Note: the PDK is modified. The flow below ran on IHP SG13G2 with a modified .lib file, in which the cells' delays, pin capacitances and power were randomly rescaled. The results are therefore not those of the original IHP SG13G2. The other PDK files (.lef, .gds, wire RC) are unchanged.

### config.mk
export PLATFORM = ihp-sg13g2
export DESIGN_NAME = hazard_scoreboard
export DESIGN_NICKNAME = d
export VERILOG_FILES = /design/src/rtl/hazard_scoreboard.sv
export SDC_FILE = /design/constraint.sdc
export NUM_CORES = 1
export LEC_CHECK = 0
export ABC_AREA = 1
export BUFFER_PORTS_ARGS = -buffer_cell sg13g2_buf_1
export CORE_ASPECT_RATIO = 0.6
export CORE_UTILIZATION = 25
export CTS_CLUSTER_SIZE = 7
export DETAILED_ROUTE_END_ITERATION = 6
export GPL_TIMING_DRIVEN = 0
export LIB_FILES = /design/modified/sg13g2_stdcell_typ_1p20V_25C.lib
export PLACE_DENSITY = 0.43
export SLEW_MARGIN = 5
export SYNTH_ARGS = -nofsm -noshare
export SYNTH_HDL_FRONTEND = slang
export SYNTH_SLANG_ARGS = --single-unit
### constraint.sdc
create_clock -name clk -period 1.5 [get_ports clk]
set_clock_uncertainty 0.15 [all_clocks]
set_input_delay 0.075 -clock clk [delete_from_list [all_inputs] [get_ports clk]]
set_output_delay 0.075 -clock clk [all_outputs]
set_load 0.01 [all_outputs]
### src/rtl/hazard_scoreboard.sv
// hazard_scoreboard -- in-order issue interlock for the D -> X boundary.
//
// Tracks, for every architectural register x1..x31, a short-latency countdown
// (cnt) and a long-latency busy bit (lbusy). The instruction in D is stalled
// on a RAW dependence, a WAW on a long-busy destination, or a full long unit.
// All hazard terms derive from registered state plus the D instruction, so
// stall_F_D has no path from ext_done or flush-into-state.
//
// Ports:
//   clk, rst_n        clock, asynchronous active-low reset
//   d_valid, d_instr  instruction in D
//   flush             kill the D instruction this cycle (state keeps evolving)
//   ext_done, ext_rd  long-latency unit writeback
//   rs1, rs2          decoded source fields (rs1 forced to 0 for LUI)
//   stall_F_D         hold F and D
//   issue             D advances to X this cycle
//   pending           per-register in-flight indication (bit 0 always 0)
//   long_outstanding  number of in-flight long ops
module hazard_scoreboard #(
    parameter int unsigned LOAD_LAT   = 1,
    parameter int unsigned ALU_LAT    = 0,
    parameter int unsigned LONG_DEPTH = 2,
    parameter int unsigned HAS_M      = 1
) (
    input  logic        clk,
    input  logic        rst_n,
    input  logic        d_valid,
    input  logic [31:0] d_instr,
    input  logic        flush,
    input  logic        ext_done,
    input  logic [4:0]  ext_rd,
    output logic [4:0]  rs1,
    output logic [4:0]  rs2,
    output logic        stall_F_D,
    output logic        issue,
    output logic [31:0] pending,
    output logic [2:0]  long_outstanding
);

    localparam logic [4:0] OPC_LOAD   = 5'b00000;
    localparam logic [4:0] OPC_AUIPC  = 5'b00101;
    localparam logic [4:0] OPC_STORE  = 5'b01000;
    localparam logic [4:0] OPC_OP     = 5'b01100;
    localparam logic [4:0] OPC_LUI    = 5'b01101;
    localparam logic [4:0] OPC_BRANCH = 5'b11000;
    localparam logic [4:0] OPC_JAL    = 5'b11011;
    localparam logic [6:0] F7_MULDIV  = 7'b0000001;

    localparam logic [2:0] LOAD_CNT = 3'(LOAD_LAT);
    localparam logic [2:0] ALU_CNT  = 3'(ALU_LAT);
    localparam logic [2:0] LONG_MAX = 3'(LONG_DEPTH);

    logic [31:0][2:0] cnt_q, cnt_d;
    logic [31:0]      lbusy_q, lbusy_d;
    logic [2:0]       long_q, long_d;

    logic [4:0] opcode, rd_f;
    logic [6:0] funct7;
    logic       is_producer, is_long, is_load, use_rs1, use_rs2;
    logic       raw_hit, waw_hit, struct_hit;
    logic       ext_accept, long_inc;

    logic unused_instr_bits;
    assign unused_instr_bits = ^{d_instr[1:0], d_instr[14:12]};

    // Decode
    always_comb begin
        opcode      = d_instr[6:2];
        rd_f        = d_instr[11:7];
        funct7      = d_instr[31:25];
        rs1         = (opcode == OPC_LUI) ? 5'd0 : d_instr[19:15];
        rs2         = d_instr[24:20];
        is_producer = (opcode != OPC_BRANCH) && (opcode != OPC_STORE) && (rd_f != 5'd0);
        is_long     = is_producer && (HAS_M != 0) && (opcode == OPC_OP) &&
                      (funct7 == F7_MULDIV);
        is_load     = (opcode == OPC_LOAD);
        use_rs1     = (opcode != OPC_LUI) && (opcode != OPC_AUIPC) && (opcode != OPC_JAL);
        use_rs2     = (opcode == OPC_BRANCH) || (opcode == OPC_STORE) || (opcode == OPC_OP);
    end

    // Per-register in-flight view; x0 is never tracked.
    always_comb begin
        pending = '0;
        for (int r = 1; r < 32; r++) begin
            pending[r] = (cnt_q[r] != 3'd0) || lbusy_q[r];
        end
    end

    // pending[0] is hard 0, so a zero source index never hits.
    always_comb begin
        raw_hit    = (use_rs1 && pending[rs1]) || (use_rs2 && pending[rs2]);
        waw_hit    = is_producer && lbusy_q[rd_f];
        struct_hit = is_long && (long_q == LONG_MAX);
        stall_F_D  = d_valid && !flush && (raw_hit || waw_hit || struct_hit);
        issue      = d_valid && !flush && !stall_F_D;
    end

    // A completion with nothing outstanding is spurious and dropped entirely.
    assign ext_accept       = ext_done && (ext_rd != 5'd0) && (long_q != 3'd0);
    assign long_inc         = issue && is_long;
    assign long_outstanding = long_q;

    always_comb begin
        for (int r = 0; r < 32; r++) begin
            cnt_d[r] = (cnt_q[r] != 3'd0) ? cnt_q[r] - 3'd1 : 3'd0;
        end
        lbusy_d = lbusy_q;
        if (ext_accept) begin
            lbusy_d[ext_rd] = 1'b0;
        end
        // Issue load overrides the same-edge decrement of the destination.
        if (issue && is_producer) begin
            if (is_long) begin
                lbusy_d[rd_f] = 1'b1;
                cnt_d[rd_f]   = 3'd0;
            end else begin
                cnt_d[rd_f] = is_load ? LOAD_CNT : ALU_CNT;
            end
        end
        cnt_d[0]   = 3'd0;
        lbusy_d[0] = 1'b0;

        unique case ({long_inc, ext_accept})
            2'b10:   long_d = long_q + 3'd1;
            2'b01:   long_d = long_q - 3'd1;
            default: long_d = long_q;
        endcase
    end

    always_ff @(posedge clk or negedge rst_n) begin
        if (!rst_n) begin
            cnt_q   <= '0;
            lbusy_q <= '0;
            long_q  <= '0;
        end else begin
            cnt_q   <= cnt_d;
            lbusy_q <= lbusy_d;
            long_q  <= long_d;
        end
    end

endmodule

### ihp-sg13g2_excerpts/config.mk
# Excerpt of ihp-sg13g2/config.mk
# The design's config.mk overrides what is set with ?=.
export DONT_USE_CELLS += \
sg13g2_lgcp_1 \
sg13g2_sighold \
sg13g2_slgcp_1 \
sg13g2_dfrbp_2
export IO_PLACER_V ?= Metal2
export IO_PLACER_H ?= Metal3
export MIN_ROUTING_LAYER    ?= Metal2
export MAX_ROUTING_LAYER    ?= Metal5
### ihp-sg13g2_excerpts/tech.lef
# Excerpt of ihp-sg13g2/lef/sg13g2_tech.lef
LAYER Metal2
  TYPE ROUTING ;
  DIRECTION VERTICAL ;
  PITCH 0.48 ;
  WIDTH 0.20 ;
END Metal2
LAYER Metal3
  TYPE ROUTING ;
  DIRECTION HORIZONTAL ;
  PITCH 0.42 ;
  WIDTH 0.20 ;
END Metal3
LAYER Metal4
  TYPE ROUTING ;
  DIRECTION VERTICAL ;
  PITCH 0.48 ;
  WIDTH 0.20 ;
END Metal4
LAYER Metal5
  TYPE ROUTING ;
  DIRECTION HORIZONTAL ;
  PITCH 0.42 ;
  WIDTH 0.20 ;
END Metal5
# Excerpt of ihp-sg13g2/lef/sg13g2_stdcell.lef
SITE CoreSite
  CLASS CORE ;
  SIZE 0.48 BY 3.78 ;
END CoreSite
### ihp-sg13g2_excerpts/setRC.tcl
# Excerpt of ihp-sg13g2/setRC.tcl
# kohm/um and pF/um, for estimates until the routed wires are extracted.
set_layer_rc -layer Metal2 -resistance 2.53519E-03 -capacitance 1.69121E-04
set_layer_rc -layer Metal3 -resistance 1.54329E-03 -capacitance 1.82832E-04
set_layer_rc -layer Metal4 -resistance 6.31424E-04 -capacitance 1.66454E-04
set_layer_rc -layer Metal5 -resistance 6.84051E-04 -capacitance 8.57431E-05
set_wire_rc -signal -resistance 2.07259E-03 -capacitance 1.73072E-04
set_wire_rc -clock -resistance 2.48603E-03 -capacitance 1.44812E-04
### ihp-sg13g2_excerpts/modified/cells.lib
/* modified .lib: these are not the original PDK's values */
/* An excerpt, not the whole library; the values are the modified ones that the flow read. Cells:
   for some kinds of gate, the type with the most instances after synthesis of the first run. Some
   cells of the worst setup path after synthesis of the first run are included. Some of that path's
   arcs have their delay table, with only the index points near the path's slews and loads. Of an
   arc's conditions, only those that set its delay on the path are kept. The other tables are
   samples, cut to their first index points. Other cells, attributes and tables are omitted. */
/* /design/modified/sg13g2_stdcell_typ_1p20V_25C.lib (modified) */
library (sg13g2_stdcell_typ_1p20V_25C) {
  delay_model : table_lookup;
  capacitive_load_unit (1,pf);
  leakage_power_unit : "1pW";
  time_unit : "1ns";
  voltage_unit : "1V";
  input_threshold_pct_fall : 50;
  input_threshold_pct_rise : 50;
  nom_voltage : 1.2;
  output_threshold_pct_fall : 50;
  output_threshold_pct_rise : 50;
  slew_lower_threshold_pct_fall : 20;
  slew_lower_threshold_pct_rise : 20;
  slew_upper_threshold_pct_fall : 80;
  slew_upper_threshold_pct_rise : 80;
  power_lut_template (POWER_7x7ds1) {
    variable_1 : input_transition_time;
    variable_2 : total_output_net_capacitance;
  }
  lu_table_template (TIMING_DELAY_7x7ds1) {
    variable_1 : input_net_transition;
    variable_2 : total_output_net_capacitance;
  }
  power_lut_template (passive_POWER_7x1ds1) {
    variable_1 : input_transition_time;
  }
  cell (sg13g2_a21o_1) {
    area : 12.7008;
    pin (X) {
      direction : "output";
      function : "((A1*A2)+B1)";
      timing () {
        related_pin : "A1";
        timing_sense : positive_unate;
        timing_type : combinational;
        when : "!B1";
        cell_rise (TIMING_DELAY_7x7ds1) {
          index_1 ("0.0186, 0.0966");
          index_2 ("0.001, 0.0234, 0.039");
          values ( \
            "0.0702688, 0.13177, 0.170062", \
            "0.101479, 0.163089, 0.201362" \
          );
        }
      }
    }
    pin (A1) {
      direction : "input";
      capacitance : 0.00282628;
      rise_capacitance : 0.00281838;
      fall_capacitance : 0.0028342;
    }
    pin (A2) {
      direction : "input";
      capacitance : 0.00291963;
      rise_capacitance : 0.00296545;
      fall_capacitance : 0.00287381;
    }
    pin (B1) {
      direction : "input";
      capacitance : 0.0027369;
      rise_capacitance : 0.0028038;
      fall_capacitance : 0.00267;
    }
  }
  cell (sg13g2_a21oi_1) {
    area : 9.072;
    cell_leakage_power : 250.705;
    pin (Y) {
      direction : "output";
      function : "!((A1*A2)+B1)";
    }
    pin (A1) {
      direction : "input";
      capacitance : 0.00313448;
      rise_capacitance : 0.00310536;
      fall_capacitance : 0.0031636;
    }
    pin (A2) {
      direction : "input";
      capacitance : 0.00317147;
      rise_capacitance : 0.00321965;
      fall_capacitance : 0.00312329;
    }
    pin (B1) {
      direction : "input";
      capacitance : 0.00299342;
      rise_capacitance : 0.00306675;
      fall_capacitance : 0.0029201;
    }
  }
  cell (sg13g2_and2_1) {
    area : 9.072;
    cell_leakage_power : 222.928;
    pin (X) {
      direction : "output";
      function : "(A*B)";
      timing () {
        related_pin : "A";
        timing_sense : positive_unate;
        timing_type : combinational;
        cell_rise (TIMING_DELAY_7x7ds1) {
          index_1 ("0.0186, 0.0966");
          index_2 ("0.001, 0.0234");
          values ( \
            "0.078231, 0.159397", \
            "0.116215, 0.198529" \
          );
        }
      }
    }
    pin (A) {
      direction : "input";
      capacitance : 0.00340703;
      rise_capacitance : 0.00340946;
      fall_capacitance : 0.00340459;
    }
    pin (B) {
      direction : "input";
      capacitance : 0.0033984;
      rise_capacitance : 0.00346993;
      fall_capacitance : 0.00332687;
    }
  }
  cell (sg13g2_buf_1) {
    area : 7.2576;
    cell_leakage_power : 226.15;
    pin (X) {
      direction : "output";
      function : "A";
      timing () {
        related_pin : "A";
        timing_sense : positive_unate;
        timing_type : combinational;
        cell_rise (TIMING_DELAY_7x7ds1) {
          index_1 ("0.0186, 0.0966, 0.174");
          index_2 ("0.001, 0.0234");
          values ( \
            "0.0318086, 0.0738016", \
            "0.0531036, 0.0955059", \
            "0.0664243, 0.109299" \
          );
        }
      }
    }
    pin (A) {
      direction : "input";
      capacitance : 0.00237656;
      rise_capacitance : 0.00240737;
      fall_capacitance : 0.00234575;
    }
  }
  cell (sg13g2_dfrbpq_1) {
    area : 48.9888;
    cell_leakage_power : 821.931;
    pin (Q) {
      direction : "output";
      function : "IQ";
      timing () {
        related_pin : "CLK";
        timing_sense : non_unate;
        timing_type : rising_edge;
        cell_fall (TIMING_DELAY_7x7ds1) {
          index_1 ("0.0186, 0.0966");
          index_2 ("0.001, 0.0234");
          values ( \
            "0.104914, 0.1422", \
            "0.130488, 0.16786" \
          );
        }
      }
    }
    pin (CLK) {
      direction : "input";
      capacitance : 0.00371137;
      rise_capacitance : 0.00397893;
      fall_capacitance : 0.00339922;
      internal_power () {
        rise_power (passive_POWER_7x1ds1) {
          index_1 ("0.0186, 0.0966, 0.174");
          values ( \
            "0.0104945, 0.0101275, 0.0101526" \
          );
        }
      }
    }
    pin (D) {
      direction : "input";
      capacitance : 0.00190229;
      rise_capacitance : 0.00188877;
      fall_capacitance : 0.00191582;
    }
    pin (RESET_B) {
      direction : "input";
      capacitance : 0.00681612;
      rise_capacitance : 0.00682943;
      fall_capacitance : 0.00680503;
    }
    ff (IQ,IQN) {
      clear : "RESET_B'";
      clocked_on : "CLK";
      next_state : "D";
    }
  }
  cell (sg13g2_inv_1) {
    area : 5.4432;
    cell_leakage_power : 161.918;
    pin (Y) {
      direction : "output";
      function : "!(A)";
      timing () {
        related_pin : "A";
        timing_sense : negative_unate;
        timing_type : combinational;
        cell_rise (TIMING_DELAY_7x7ds1) {
          index_1 ("0.0186, 0.0966");
          index_2 ("0.001, 0.0234, 0.039");
          values ( \
            "0.0232381, 0.0959335, 0.144795", \
            "0.0450117, 0.143938, 0.194746" \
          );
        }
      }
    }
    pin (A) {
      direction : "input";
      capacitance : 0.00295347;
      rise_capacitance : 0.00300678;
      fall_capacitance : 0.00290018;
    }
  }
  cell (sg13g2_mux2_1) {
    area : 18.144;
    cell_leakage_power : 487.751;
    pin (X) {
      direction : "output";
      function : "(!S*A0)+(S*A1)";
      timing () {
        related_pin : "A0";
        timing_sense : positive_unate;
        timing_type : combinational;
        cell_rise (TIMING_DELAY_7x7ds1) {
          index_1 ("0.0186, 0.0966, 0.174");
          index_2 ("0.001, 0.0234");
          values ( \
            "0.055989, 0.106037", \
            "0.081157, 0.13144", \
            "0.0982836, 0.1492" \
          );
        }
      }
    }
    pin (A0) {
      direction : "input";
      capacitance : 0.00258591;
      rise_capacitance : 0.0026254;
      fall_capacitance : 0.00254641;
    }
    pin (A1) {
      direction : "input";
      capacitance : 0.00268269;
      rise_capacitance : 0.00272202;
      fall_capacitance : 0.00264336;
    }
    pin (S) {
      direction : "input";
      capacitance : 0.00469679;
      rise_capacitance : 0.00473983;
      fall_capacitance : 0.00465375;
    }
  }
  cell (sg13g2_nand2_1) {
    area : 7.2576;
    cell_leakage_power : 154.367;
    pin (Y) {
      direction : "output";
      function : "!(A*B)";
      timing () {
        related_pin : "A";
        timing_sense : negative_unate;
        timing_type : combinational;
        cell_fall (TIMING_DELAY_7x7ds1) {
          index_1 ("0.0186, 0.0966");
          index_2 ("0.001, 0.0234, 0.039");
          values ( \
            "0.023215, 0.0955893, 0.14467", \
            "0.040757, 0.127511, 0.177236" \
          );
        }
      }
      internal_power () {
        related_pin : "B";
        rise_power (POWER_7x7ds1) {
          index_1 ("0.0186, 0.0966, 0.174");
          index_2 ("0.001, 0.0234, 0.039");
          values ( \
            "0.00170715, 0.00183627, 0.00181467", \
            "0.00157364, 0.00171714, 0.00172169", \
            "0.00167546, 0.00166317, 0.00169565" \
          );
        }
      }
    }
    pin (A) {
      direction : "input";
      capacitance : 0.00366513;
      rise_capacitance : 0.0037181;
      fall_capacitance : 0.00361216;
    }
    pin (B) {
      direction : "input";
      capacitance : 0.00378221;
      rise_capacitance : 0.00393196;
      fall_capacitance : 0.00363245;
    }
  }
  cell (sg13g2_nand3b_1) {
    area : 12.7008;
    pin (Y) {
      direction : "output";
      function : "!(!A_N*B*C)";
      timing () {
        related_pin : "B";
        timing_sense : negative_unate;
        timing_type : combinational;
        cell_fall (TIMING_DELAY_7x7ds1) {
          index_1 ("0.0186, 0.0966, 0.174");
          index_2 ("0.001, 0.0234");
          values ( \
            "0.0432983, 0.148163", \
            "0.0623915, 0.173973", \
            "0.0754722, 0.197921" \
          );
        }
      }
    }
    pin (A_N) {
      direction : "input";
      capacitance : 0.00282265;
      rise_capacitance : 0.0028607;
      fall_capacitance : 0.00278459;
    }
    pin (B) {
      direction : "input";
      capacitance : 0.00377582;
      rise_capacitance : 0.00391006;
      fall_capacitance : 0.00364157;
    }
    pin (C) {
      direction : "input";
      capacitance : 0.0037971;
      rise_capacitance : 0.00395116;
      fall_capacitance : 0.00364303;
    }
  }
  cell (sg13g2_nor2_1) {
    area : 7.2576;
    cell_leakage_power : 203.163;
    pin (Y) {
      direction : "output";
      function : "!(A+B)";
      timing () {
        related_pin : "B";
        timing_sense : negative_unate;
        timing_type : combinational;
        cell_rise (TIMING_DELAY_7x7ds1) {
          index_1 ("0.0186, 0.0966, 0.174");
          index_2 ("0.001, 0.0234");
          values ( \
            "0.0265828, 0.125913", \
            "0.0437387, 0.152391", \
            "0.0530057, 0.177337" \
          );
        }
      }
      internal_power () {
        related_pin : "B";
        rise_power (POWER_7x7ds1) {
          index_1 ("0.0186, 0.0966, 0.174");
          index_2 ("0.001, 0.0234, 0.039");
          values ( \
            "0.00161027, 0.00191146, 0.00191327", \
            "0.00155014, 0.00172886, 0.00175447", \
            "0.00166122, 0.00171292, 0.00172664" \
          );
        }
      }
    }
    pin (A) {
      direction : "input";
      capacitance : 0.00386166;
      rise_capacitance : 0.00382547;
      fall_capacitance : 0.00389786;
    }
    pin (B) {
      direction : "input";
      capacitance : 0.00370721;
      rise_capacitance : 0.00380082;
      fall_capacitance : 0.00361358;
    }
  }
  cell (sg13g2_nor2_2) {
    area : 10.8864;
    pin (Y) {
      direction : "output";
      function : "!(A+B)";
      timing () {
        related_pin : "B";
        timing_sense : negative_unate;
        timing_type : combinational;
        cell_rise (TIMING_DELAY_7x7ds1) {
          index_1 ("0.0966, 0.174, 0.3294");
          index_2 ("0.001, 0.0234, 0.039");
          values ( \
            "0.0386887, 0.0999315, 0.134944", \
            "0.0466095, 0.12121, 0.159319", \
            "0.0575943, 0.153748, 0.200015" \
          );
        }
      }
    }
    pin (A) {
      direction : "input";
      capacitance : 0.00737022;
      rise_capacitance : 0.00731215;
      fall_capacitance : 0.00742828;
    }
    pin (B) {
      direction : "input";
      capacitance : 0.00711749;
      rise_capacitance : 0.00730392;
      fall_capacitance : 0.00693104;
    }
  }
  cell (sg13g2_nor2b_1) {
    area : 9.072;
    pin (Y) {
      direction : "output";
      function : "!(A+!B_N)";
      timing () {
        related_pin : "B_N";
        timing_sense : positive_unate;
        timing_type : combinational;
        cell_rise (TIMING_DELAY_7x7ds1) {
          index_1 ("0.0186, 0.0966");
          index_2 ("0.001, 0.0234");
          values ( \
            "0.0539179, 0.152399", \
            "0.0790717, 0.177739" \
          );
        }
      }
    }
    pin (A) {
      direction : "input";
      capacitance : 0.00371282;
      rise_capacitance : 0.00380667;
      fall_capacitance : 0.00361897;
    }
    pin (B_N) {
      direction : "input";
      capacitance : 0.00287773;
      rise_capacitance : 0.00291609;
      fall_capacitance : 0.00283939;
    }
  }
  cell (sg13g2_o21ai_1) {
    area : 9.072;
    cell_leakage_power : 238.083;
    pin (Y) {
      direction : "output";
      function : "!((A1+A2)*B1)";
      timing () {
        related_pin : "A1";
        timing_sense : negative_unate;
        timing_type : combinational;
        cell_rise (TIMING_DELAY_7x7ds1) {
          index_1 ("0.0186, 0.0966, 0.174");
          index_2 ("0.001, 0.0234");
          values ( \
            "0.0735256, 0.24599", \
            "0.104883, 0.281635", \
            "0.125272, 0.312142" \
          );
        }
      }
    }
    pin (A1) {
      direction : "input";
      capacitance : 0.00414701;
      rise_capacitance : 0.00426094;
      fall_capacitance : 0.00403307;
    }
    pin (A2) {
      direction : "input";
      capacitance : 0.00410894;
      rise_capacitance : 0.00433887;
      fall_capacitance : 0.003879;
    }
    pin (B1) {
      direction : "input";
      capacitance : 0.00394784;
      rise_capacitance : 0.00405853;
      fall_capacitance : 0.00383716;
    }
  }
  cell (sg13g2_tielo) {
    area : 7.2576;
    cell_leakage_power : 94.2922;
    pin (L_LO) {
      direction : "output";
      function : "0";
    }
  }
  cell (sg13g2_xor2_1) {
    area : 14.5152;
    cell_leakage_power : 255.047;
    pin (X) {
      direction : "output";
      function : "(A^B)";
      timing () {
        related_pin : "A";
        timing_sense : non_unate;
        timing_type : combinational;
        cell_rise (TIMING_DELAY_7x7ds1) {
          index_1 ("0.0186, 0.0966");
          index_2 ("0.001, 0.0234, 0.039");
          values ( \
            "0.0710587, 0.230707, 0.34005", \
            "0.105681, 0.270758, 0.380457" \
          );
        }
      }
    }
    pin (A) {
      direction : "input";
      capacitance : 0.00580272;
      rise_capacitance : 0.00587179;
      fall_capacitance : 0.00573365;
    }
    pin (B) {
      direction : "input";
      capacitance : 0.00518697;
      rise_capacitance : 0.00526894;
      fall_capacitance : 0.00510499;
    }
  }
}
The following results are with the modified .lib, not the original.
; Use of the excerpt's cells after synthesis of the first run
[synth_cells_by_type]
columns = cell, n, total_area_um2
row1 = nand2_1, 267, 1937.8
row2 = dfrbpq_1, 127, 6221.6
row3 = inv_1, 103, 560.6
row4 = nor2_1, 82, 595.1
row5 = a21oi_1, 62, 562.5
row6 = nor2_2, 30, 326.6
row7 = o21ai_1, 30, 272.2
row8 = buf_1, 19, 137.9
row9 = nor2b_1, 17, 154.2
row10 = nand3b_1, 10, 127.0
row11 = a21o_1, 6, 76.2
row12 = xor2_1, 5, 72.6
row13 = mux2_1, 1, 18.1
row14 = and2_1, 1, 9.1
row15 = tielo, 1, 7.3
row16 = other types (16), 217, 2133.0
row17 = total, 978, 13211.7

; Slew, load and delay along the worst setup path after synthesis of the first run
; Ideal clock, no wire load.
[synth_launch]
path_type = register to register
launch_clock_arrival_ns = 0.0000
[synth_path_arcs]
columns = cell, pins, edge_in_out, input_transition_ns, output_load_pF, cell_delay_ns
row1 = dfrbpq_1, CLK -> Q, rise -> fall, 0.0000, 0.0140, 0.1204
row2 = nor2_2, A -> Y, fall -> rise, 0.0351, 0.0146, 0.0643
row3 = nand3b_1, B -> Y, rise -> fall, 0.0589, 0.0172, 0.1316
row4 = nand2_1, A -> Y, fall -> rise, 0.1287, 0.0029, 0.0433
row5 = nor2b_1, B_N -> Y, rise -> rise, 0.0337, 0.0037, 0.0708
row6 = nand2_1, A -> Y, rise -> fall, 0.0420, 0.0028, 0.0348
row7 = nor2b_1, B_N -> Y, fall -> fall, 0.0257, 0.0036, 0.0512
row8 = nor2_1, B -> Y, fall -> rise, 0.0193, 0.0037, 0.0388
row9 = nand2_1, A -> Y, rise -> fall, 0.0410, 0.0036, 0.0372
row10 = nand2_1, B -> Y, fall -> rise, 0.0287, 0.0037, 0.0291
row11 = nand2_1, A -> Y, rise -> fall, 0.0234, 0.0064, 0.0421
row12 = nor2b_1, B_N -> Y, fall -> fall, 0.0441, 0.0069, 0.0631
row13 = nor3_2, C -> Y, fall -> rise, 0.0268, 0.0396, 0.1680
row14 = nand3_1, A -> Y, rise -> fall, 0.2088, 0.0277, 0.2252
row15 = nor2_2, B -> Y, fall -> rise, 0.2038, 0.0172, 0.1056
row16 = a21o_1, A1 -> X, rise -> rise, 0.0888, 0.0019, 0.1008
[synth_capture]
arrival_ns = 1.3263
required_ns = 1.2709
slack_ns = -0.0555

The following results are with the modified .lib, not the original.
==> metrics.cfg, run 1 <==
[floorplan]
start_util_pct=25.7
row_count=46
design.core.area_um2=51500
fp.dieH_um=213
ios=89
taps=0
dieArea_um2=70700
die_w_um=332

[power_and_ir_drop]
power.density_nw_per_um2=655
p_comb_share_pct=15.8
p_sw_mw=3.23
p_seq_share_pct=39.9
switching_share_pct=26.2
power.internal_mw=9.10
power_frac_clock_pct=44.3
max-vdd-ir-drop_v=0.0498
cellLeakagePower_nw=3640

[global_routing]
grt.overflow.total=0
grt_pass1_wl_mm=58.1
antenna_found_initial=0
grt_pass1_vias=7733
grt_usage_pct=7.51
grt_max_degree=17

[cells_and_area]
drive_gt1_share_pct=27.5
area_growth_pct=42.4
antenna_cells=0
final_nets=1356
instances_no_fill=1313

[placed_design]
place.gp.congestion=0.501
dp_hpwl_mm=29.9
dp.cells=1090
io_buffer_count=72

[logic_synthesis]
ys_warn_count=1
syn_nets=1020
synth_ff_type=dfrbpq_1
synth_common_cells=267 x nand2_1, 127 x dfrbpq_1, 103 x inv_1
yosysUniqueCellTypes=31
yosys.area.top_type=dfrbpq_1
synth-compound-area-share_pct=8.65
synth_comb_area_leader=simple AND/OR/NAND/NOR gates
synthesis.instances=978
synth.cell_area_um2=13200
netlist_top_cells_area=dfrbpq_1 47%, nand2_1 15%, nand3_1 4.9%, nor2_1 4.5%, a21oi_1 4.3%
synth_top_cell_area_share_pct=47.1
synth-xor-area-share_pct=0.549
synth-seq-cells=127
synthMuxAreaShare_pct=0.137
avgSynthCellArea_um2=13.5
yosys.area_share.simple_pct=36.4
ys_seq_area_share_pct=47.1
synth.most_common_cell=nand2_1

[detailed_routing]
routed_wl_mm=41.0
dr.first_iter.drc_count=305
wl_metal2_mm=18.4
route.vias.total=7445
drcViolationCount=0
viasPerCell=5.67
final_antenna_net_count=0
wire_per_inst_um=31.3
route.metal3.wl_mm=21.9
dr.pass1.iters=5
wl_metal4_um=706

[cts]
cts_root_buf=buf_16
cts_tree=built
insertion_delay_ns=0.18
max-clock-path-buffers=3
clk_pin_slew_ns=0.01
clkSinkCount=127
cts_buffers=49
htreeDepth=5

[timing]
final.min_clock_period_ns=1.65
period_share_pct=110
rsz0062_at_grt=yes
worst_pin_slew_ns=0.488
hold_viol=0
setup_ws_ns=-0.152
drv_fanout=1
relSlewSlack_pct=80.5
max_freq_mhz=605
setup-tns-final_ns=-10.43
finalMaxSlewViolations=0
setup_viol=123

[worst_setup_path]
critPathKind=reg -> reg
start_kind=flip-flop
worstSetupEndpointType=flip-flop
cp_common_cell=nand3_1
crit_slowest_cell=dfrbpq_2
required_ns=1.45
slowest_delay_ns=0.13
cp_max_fo=7
cp_cell_sequence=nor2_2, nand2_2, nor2_2, buf_2, nand2_2, nand3_1, nand3_1, nand2_1, nand3_1, nand3_1, nand2_1, nor3_2, buf_8, buf_1, nand3_1, buf_2, nor2_2, a21o_1
cp.arrival_ns=1.60

[outcome]
failed_checks=max-fanout violations, negative setup slack
status=finished with violations

[worst_hold_path]
hold_class=in -> async

[run]
maxCapViolations=0

==> path summary, 6_finish.rpt <==
kind                            startpoint  cells after the start     endpoint  slack [ns]
worst max-delay path             cnt_q[42]                     18   lbusy_q[3]       -0.15
worst min-delay path                 rst_n                      2  lbusy_q[15]        0.02
worst max register to register   cnt_q[42]                     18   lbusy_q[3]       -0.15
worst min register to register   cnt_q[62]                      2    cnt_q[62]        0.05
max in group asynchronous            rst_n                      5    cnt_q[57]        0.51
min in group clk                d_instr[2]                      4    cnt_q[48]        0.02
==> cell usage in the layout, fill, tap and decap left out <==
cell type      Yosys  layout
a21o_1             6       6
a21oi_1           62      41
a21oi_2            1      22
a22oi_1           20      20
and2_1             1       1
buf_1             19     204
buf_16             0      49
buf_2              7      58
buf_4              1      26
buf_8              3      22
dfrbpq_1         127     123
dfrbpq_2           0       4
dlygate4sd3_1      0       6
inv_1            103      86
inv_2              8      19
inv_4              1       7
inv_8              1       1
mux2_1             1       1
nand2_1          267     232
nand2_2            5      40
nand2b_1          33      33
nand3_1           71      71
nand3b_1          10      10
nand4_1           11      11
nor2_1            82      36
nor2_2            30      76
nor2b_1           17      15
nor2b_2            4       6
nor3_1            44      17
nor3_2             4      31
nor4_1             3       3
o21ai_1           30      30
tielo              1       1
xor2_1             5       5
==> logic make-up after synthesis <==
family / Yosys count
compound gates: 119
simple gates: 582
other cells: 1
flops: 127
mux: 1
buf+inv: 143
xor+xnor: 5
==> critical path, delay by kind of cell, from the launching register on <==
kind | cells | cell delay [ns]
flip-flops | 1 | 0.13
AND/OR/NAND/NOR | 13 | 0.91
buffers and inverters | 4 | 0.27
AO/OA/AOI/OAI | 1 | 0.11
==> what timing repair did <==
action	4_1_cts	5_1_grt
gates cloned	0	0
endpoints found under the hold margin	13	0
gates resized for setup	129	93
hold buffers	6	0
pin swaps	57	43
setup endpoints to repair	129	129
setup buffers	143	39
==> layout make-up <==
type / count / area [µm²]
fillers: 3312 / 32700
multi-input cells: 707 / 6660
flip-flops and latches: 127 / 6230
repair buffers: 285 / 2670
clock buffers: 50 / 2240
inverters: 113 / 700
plain buffers: 30 / 319
tie cells: 1 / 7.26
==> metrics by stage <==
step	power [mW]	hold WS [ns]	utilization [%]	instance area [µm²]	setup WS, ns
after floorplan	5.81	-0.00903	-	13300	-0.0555
after global placement	6.40	0.0484	26.8	13800	-1.54
after detailed placement	6.39	0.0450	27.3	14100	-0.748
after CTS	12.2	0.0000167	35.2	18100	-0.0404
after global routing	12.7	0.00865	36.5	18800	-0.207
final	12.3	0.0157	36.5	18800	-0.152
==> layer usage <==
layer	vias to the layer above	track usage, %	share of wire (%)
Metal5	-	0	0.071
Metal4	6	0.0551	1.7
Metal3	135	14.8	53
Metal2	3388	15.1	45
Metal1	3916	-	-
==> sequential cells by signal (all words and copies together), names as in the netlist <==
signal	cells
cnt_q	93
lbusy_q	31
long_outstanding	3
==> power by group through the flow <==
stage          clock network (mW)  logic, mW  registers (mW)
2_1_floorplan                   0      0.912            4.90
3_3_place_gp                    0       1.44            4.96
3_5_place_dp                    0       1.46            4.92
4_1_cts                      5.49       1.78            4.92
5_1_grt                      5.66       2.13            4.95
6_report                     5.46       1.94            4.92
No activity file was read; power rests on OpenSTA's default activity.
==> run 2, diff against run 1 <==
CTS_BUF_LIST = sg13g2_buf_8   (was default)
The following results are with the modified .lib, not the original.
==> metrics.cfg, run 2 (same netlist as run 1, synthesis figures left out) <==
[global_routing]
grt_pass1_vias=7708
grtUsagemetal2_pct=14.5
grt.metal3_usage_pct=14.8
antenna_found_initial=0
grtUsagemetal4_pct=0
grt_pass1_wl_mm=57.2
grt_usage_pct=7.35
grt.overflow.total=0
top_usage_layer=Metal3
grt_max_degree=17

[cells_and_area]
fillers=3401
area_growth_pct=33.0
largest_reg_flops=93
seq_area_um2=6230
final_nets=1345
final_common_cell=nand2_1
drive_gt1_share_pct=25.8
final_cell_mix=238 x nand2_1, 205 x buf_1, 125 x dfrbpq_1
multi_input_area_um2=6620
final_util_pct=34.1
design_area_um2=17600
top_register=cnt_q
antenna_cells=0

[worst_setup_path]
cpLargestDelayFamily=simple AND/OR/NAND/NOR gates
critPathKind=in -> reg
cp_common_cell=buf_2
cp_cell_sequence=buf_2, nor3_1, a22oi_1, buf_2, nor2b_1, buf_1, nand3_1, nor2b_1, nand2_1, nor3_2, buf_8, nand2_2, nor2b_2, buf_8, nand2_2, inv_2, buf_2, a21oi_2
slowest_delay_ns=0.26
worstSetupEndpointType=flip-flop
crit_buf_inv=7
crit_slowest_cell=nor3_1
start_kind=primary input
required_ns=1.46
cp_max_fo=8
cp.arrival_ns=1.57

[power_and_ir_drop]
p_sw_mw=2.76
power_frac_clock_pct=32.2
max-vdd-ir-drop_v=0.0178
power.density_nw_per_um2=569
finalPower_mw=9.99
power.internal_mw=7.23
switching_share_pct=27.6
p_comb_share_pct=18.6
p_seq_share_pct=49.2
cellLeakagePower_nw=3700

[timing]
final.min_clock_period_ns=1.60
worst_pin_slew_ns=0.501
drv_fanout=1
hold_viol=1
setup_ws_ns=-0.104
fin_hold_ws_ns=-0.0000874
setup-tns-final_ns=-6.85
setup_viol=124
period_share_pct=107
max_freq_mhz=624
relSlewSlack_pct=80.0
finalMaxSlewViolations=0
rsz0062_at_grt=yes

[placed_design]
place_area_um2=14100
dp_hpwl_mm=29.9
place.gp.congestion=0.501
io_buffer_count=72

[floorplan]
start_util_pct=25.7
taps=0
design.core.area_um2=51500
row_count=46
dieArea_um2=70700
fp.dieH_um=213
ios=89
die_w_um=332

[detailed_routing]
wire_per_inst_um=31.1
wl_metal2_mm=18.1
routed_wl_mm=40.5
drcViolationCount=0
viasPerCell=5.72
dr.first_iter.drc_count=283
route.metal3.wl_mm=21.9
route.vias.total=7441
dr.pass1.iters=4
final_antenna_net_count=0
wl_metal4_um=542

[cts]
cts_tree=built
insertion_delay_ns=0.19
clkSinkCount=127
clk_pin_slew_ns=0.02
cts_root_buf=buf_8
htreeDepth=5
max-clock-path-buffers=3
cts_buffers=49

[outcome]
failed_checks=negative hold slack, max-fanout violations, negative setup slack
status=finished with violations

[run]
maxCapViolations=0

[worst_hold_path]
hold_class=in -> async

-- run 2: changes by cell type in the layout (fill, tap and decap cells not counted), sizes merged --
cell | previous run | this run
buf | 359 | 347
inv | 113 | 114
-- run 2: cell type report --
type                       count  share of cell area [%]
tie                            1                  0.0413
inverter                     113                    3.97
multi-input combinational    707                    37.7
sequential                   127                    35.4
buffer                        30                    1.82
clock buffer                  49                    6.58
timing repair buffer         274                    14.5
clock inverter                 1                  0.0310
-- run 2: layer usage --
| metal | up-vias | share of wire (%) |
|---|---|---|
| Metal1 | 3899 | - |
| Metal2 | 3426 | 45 |
| Metal3 | 111 | 54 |
| Metal4 | 5 | 1.3 |
| Metal5 | - | 0.069 |
-- run 2: path summary, 6_finish.rpt --
path / start / to / slack, ns / cells past startpoint
max: d_instr[10] / cnt_q[46] / -0.10 / 18
min: rst_n / lbusy_q[15] / -0.00009 / 2
max reg2reg: cnt_q[43] / cnt_q[46] / -0.09 / 20
min reg2reg: cnt_q[62] / cnt_q[62] / 0.05 / 2
max in group asynchronous: rst_n / cnt_q[57] / 0.53 / 5
min in group clk: d_instr[2] / cnt_q[48] / 0.01 / 4
-- run 2: stage by stage --
stage | std cells | setup WS, ns
2_1_floorplan | 978 | -0.0555
3_3_place_gp | 1050 | -1.54
3_5_place_dp | 1090 | -0.748
4_1_cts | 1279 | -0.0560
5_1_grt | 1302 | -0.184
6_report | 1302 | -0.104
-- run 2: power by group through the flow --
stage / Sequential, mW / Combinational [mW] / Clock, mW
after floorplan: 4.90 / 0.912 / 0
after global placement: 4.96 / 1.44 / 0
after detailed placement: 4.92 / 1.46 / 0
after CTS: 4.91 / 1.73 / 3.22
after global routing: 4.94 / 2.05 / 3.40
final: 4.91 / 1.86 / 3.22
-- run 2: what timing repair did --
item	CTS	global route
hold buffers	6	0
cloned	0	0
resized for setup	104	93
hold endpoints to repair	16	0
endpoints found under the setup margin	129	129
setup buffers	133	31
pin swaps	49	32
==> run 3, diff against run 2 <==
ABC_AREA = default   (was 1)
CORE_MARGIN = 24   (was default)
The following results are with the modified .lib, not the original.
==> metrics.cfg, run 3 <==
[logic_synthesis]
yosys.area_share.simple_pct=22.9
yosys.area.top_type=dfrbpq_1
avgSynthCellArea_um2=15.7
synthesis.instances=845
netlist_top_cells_area=dfrbpq_1 47%, mux2_1 7.5%, o21ai_1 6.1%, a21oi_1 5.2%, nor2_1 4.2%
ys_warn_count=1
ys_seq_area_share_pct=46.9
synth_comb_area_leader=simple AND/OR/NAND/NOR gates
synth_top_cell_area_share_pct=46.9
synthMuxAreaShare_pct=8.83
synth-compound-area-share_pct=13.3
syn_nets=887
yosysUniqueCellTypes=39
synth_common_cells=127 x dfrbpq_1, 89 x o21ai_1, 83 x inv_1
synth-xor-area-share_pct=0.329
synth.cell_area_um2=13300
synth-seq-cells=127
synth.most_common_cell=dfrbpq_1
synth_ff_type=dfrbpq_1

[placed_design]
dp_hpwl_mm=30.0
place.gp.congestion=0.490
dp.cells=959
io_buffer_count=72

[worst_setup_path]
critPathKind=in -> reg
required_ns=1.46
reg2reg_to=cnt_q[6]
reg2reg_slack_ns=-0.23
cp_max_fo=8
cp.arrival_ns=1.71
r2r_cells=13
start_kind=primary input
worstSetupEndpointType=flip-flop
timing.rr.start=cnt_q[87]

[cells_and_area]
final_cell_mix=165 x buf_1, 121 x dfrbpq_1, 89 x o21ai_1
fillers=3406
drive_gt1_share_pct=22.6
top_register=cnt_q
largest_reg_flops=93
final_common_cell=buf_1
antenna_cells=0
instances_no_fill=1126
area_growth_pct=31.5
final_nets=1169

[run]
maxCapViolations=0

[cts]
clk_pin_slew_ns=0.02
cts_root_buf=buf_8
clkSinkCount=127
insertion_delay_ns=0.19
htreeDepth=5
max-clock-path-buffers=3
cts_tree=built
cts_buffers=49

[detailed_routing]
viasPerCell=6.09
wl_metal2_mm=18.5
route.metal3.wl_mm=20.4
wl_metal4_um=763
wire_per_inst_um=35.2
dr.max_layer_used=Metal4
dr.pass1.iters=4
drcViolationCount=0
route.vias.total=6852
dr.first_iter.drc_count=294
routed_wl_mm=39.6
final_antenna_net_count=0

[timing]
max_freq_mhz=571
period_share_pct=117
hold_viol=0
setup_ws_ns=-0.251
fin_hold_ws_ns=0.0523
setup_viol=129
final.min_clock_period_ns=1.75
finalMaxSlewViolations=0
worst_pin_slew_ns=0.326
drv_fanout=1
rsz0062_at_grt=yes
relSlewSlack_pct=87.0

[global_routing]
antenna_found_initial=0
grt.overflow.total=0
grt_pass1_wl_mm=56.4
grt_max_degree=17
grt_pass1_vias=7159
grt_usage_pct=6.58

[power_and_ir_drop]
finalPower_mw=8.24
max-vdd-ir-drop_v=0.00751
power.density_nw_per_um2=473
cellLeakagePower_nw=3730

[worst_hold_path]
whs_path_depth=5
min_from=d_instr[11]
worstHoldEndpoint=cnt_q[6]
hold_class=in -> reg

[outcome]
failed_checks=max-fanout violations, negative setup slack
status=finished with violations

[floorplan]
fp.dieH_um=226
taps=0
dieArea_um2=78200
start_util_pct=25.7
row_count=46
design.core.area_um2=51700
die_w_um=345
ios=89

-- run 3: cell types whose count changed after synthesis, moves of 14 or more --
cell	delta
or4_1	+19
a21oi_1	+14
nor2_2	-23
mux2_1	+54
and2_1	+14
nand2_1	-195
o21ai_1	+59
nand3_1	-52
inv_1	-20
nand2b_1	-15
-- run 3: area by class of cell --
class,instances,area (µm²),share of cell area (%)
clock inverters,1,5.44,0.0312
tie cells,1,7.26,0.0417
multi-input cells,584,6410,36.8
plain buffers,46,562,3.23
repair buffers,232,2580,14.8
flip-flops and latches,127,6230,35.8
inverters,86,477,2.74
clock buffers,49,1160,6.63
-- run 3: report_power, final --
group	switching [mW]	total (mW)	internal [mW]
Sequential	0.0486	4.47	4.42
Clock	1.33	3.19	1.85
Combinational	0.379	0.582	0.202
Total	1.76	8.24	6.48
-- run 3: cell families (layout without fill, tap and decap cells) --
logic type             after synthesis  in the layout
AO/OA/AOI/OAI                      187            187
XOR/XNOR                             3              3
buffers and inverters              133            414
flip-flops                         127            127
multiplexers                        60             60
other                                1              1
AND/OR/NAND/NOR                    334            334
-- run 3: routing by layer --
| metal | GRT usage, % | vias up |
|---|---|---|
| Metal1 | - | 3579 |
| Metal2 | 13.7 | 3156 |
| Metal3 | 12.7 | 117 |
| Metal4 | 0.0380 | 0 |
| Metal5 | 0 | - |
-- run 3: how the worst max path moves through the flow --
stage | startpoint | endpoint
after CTS | cnt_q[80] | cnt_q[90]
after detailed placement | d_instr[8] | cnt_q[78]
after global routing | lbusy_q[26] | cnt_q[90]
final | d_instr[8] | cnt_q[6]
after global placement | rst_n | cnt_q[13]
after floorplan | cnt_q[72] | cnt_q[6]
-- run 3: stage by stage --
stage | setup WS, ns | cell area, µm² | utilization (%) | TNS (ns)
6_report | -0.251 | 17400 | 33.7 | -22.71
5_1_grt | -0.310 | 17400 | 33.7 | -31.95
4_1_cts | -0.221 | 16700 | 32.3 | -19.95
3_5_place_dp | -0.766 | 14100 | 27.3 | -70.72
3_3_place_gp | -1.48 | 13800 | 26.7 | -229.60
2_1_floorplan | -0.00546 | 13300 | - | -0.00546
-- run 3: repair_timing --
item	in CTS	in global routing
pin swaps	67	27
gates resized for setup	108	62
setup buffers	79	38
endpoints found under the hold margin	8	0
hold buffers	4	0
setup endpoints to repair	129	129
-- run 3: critical path, cell delays in order --
cell      delay, ns
buf_1          0.05
buf_8          0.05
buf_2          0.09
buf_2          0.08
buf_4          0.09
mux2_1         0.14
nand2b_1       0.04
nand4_1        0.10
a221oi_1       0.14
a21o_1         0.13
buf_4          0.07
and4_1         0.20
o21ai_1        0.08
buf_4          0.08
buf_8          0.05
nor4_2         0.06
buf_2          0.07
mux2_1         0.11
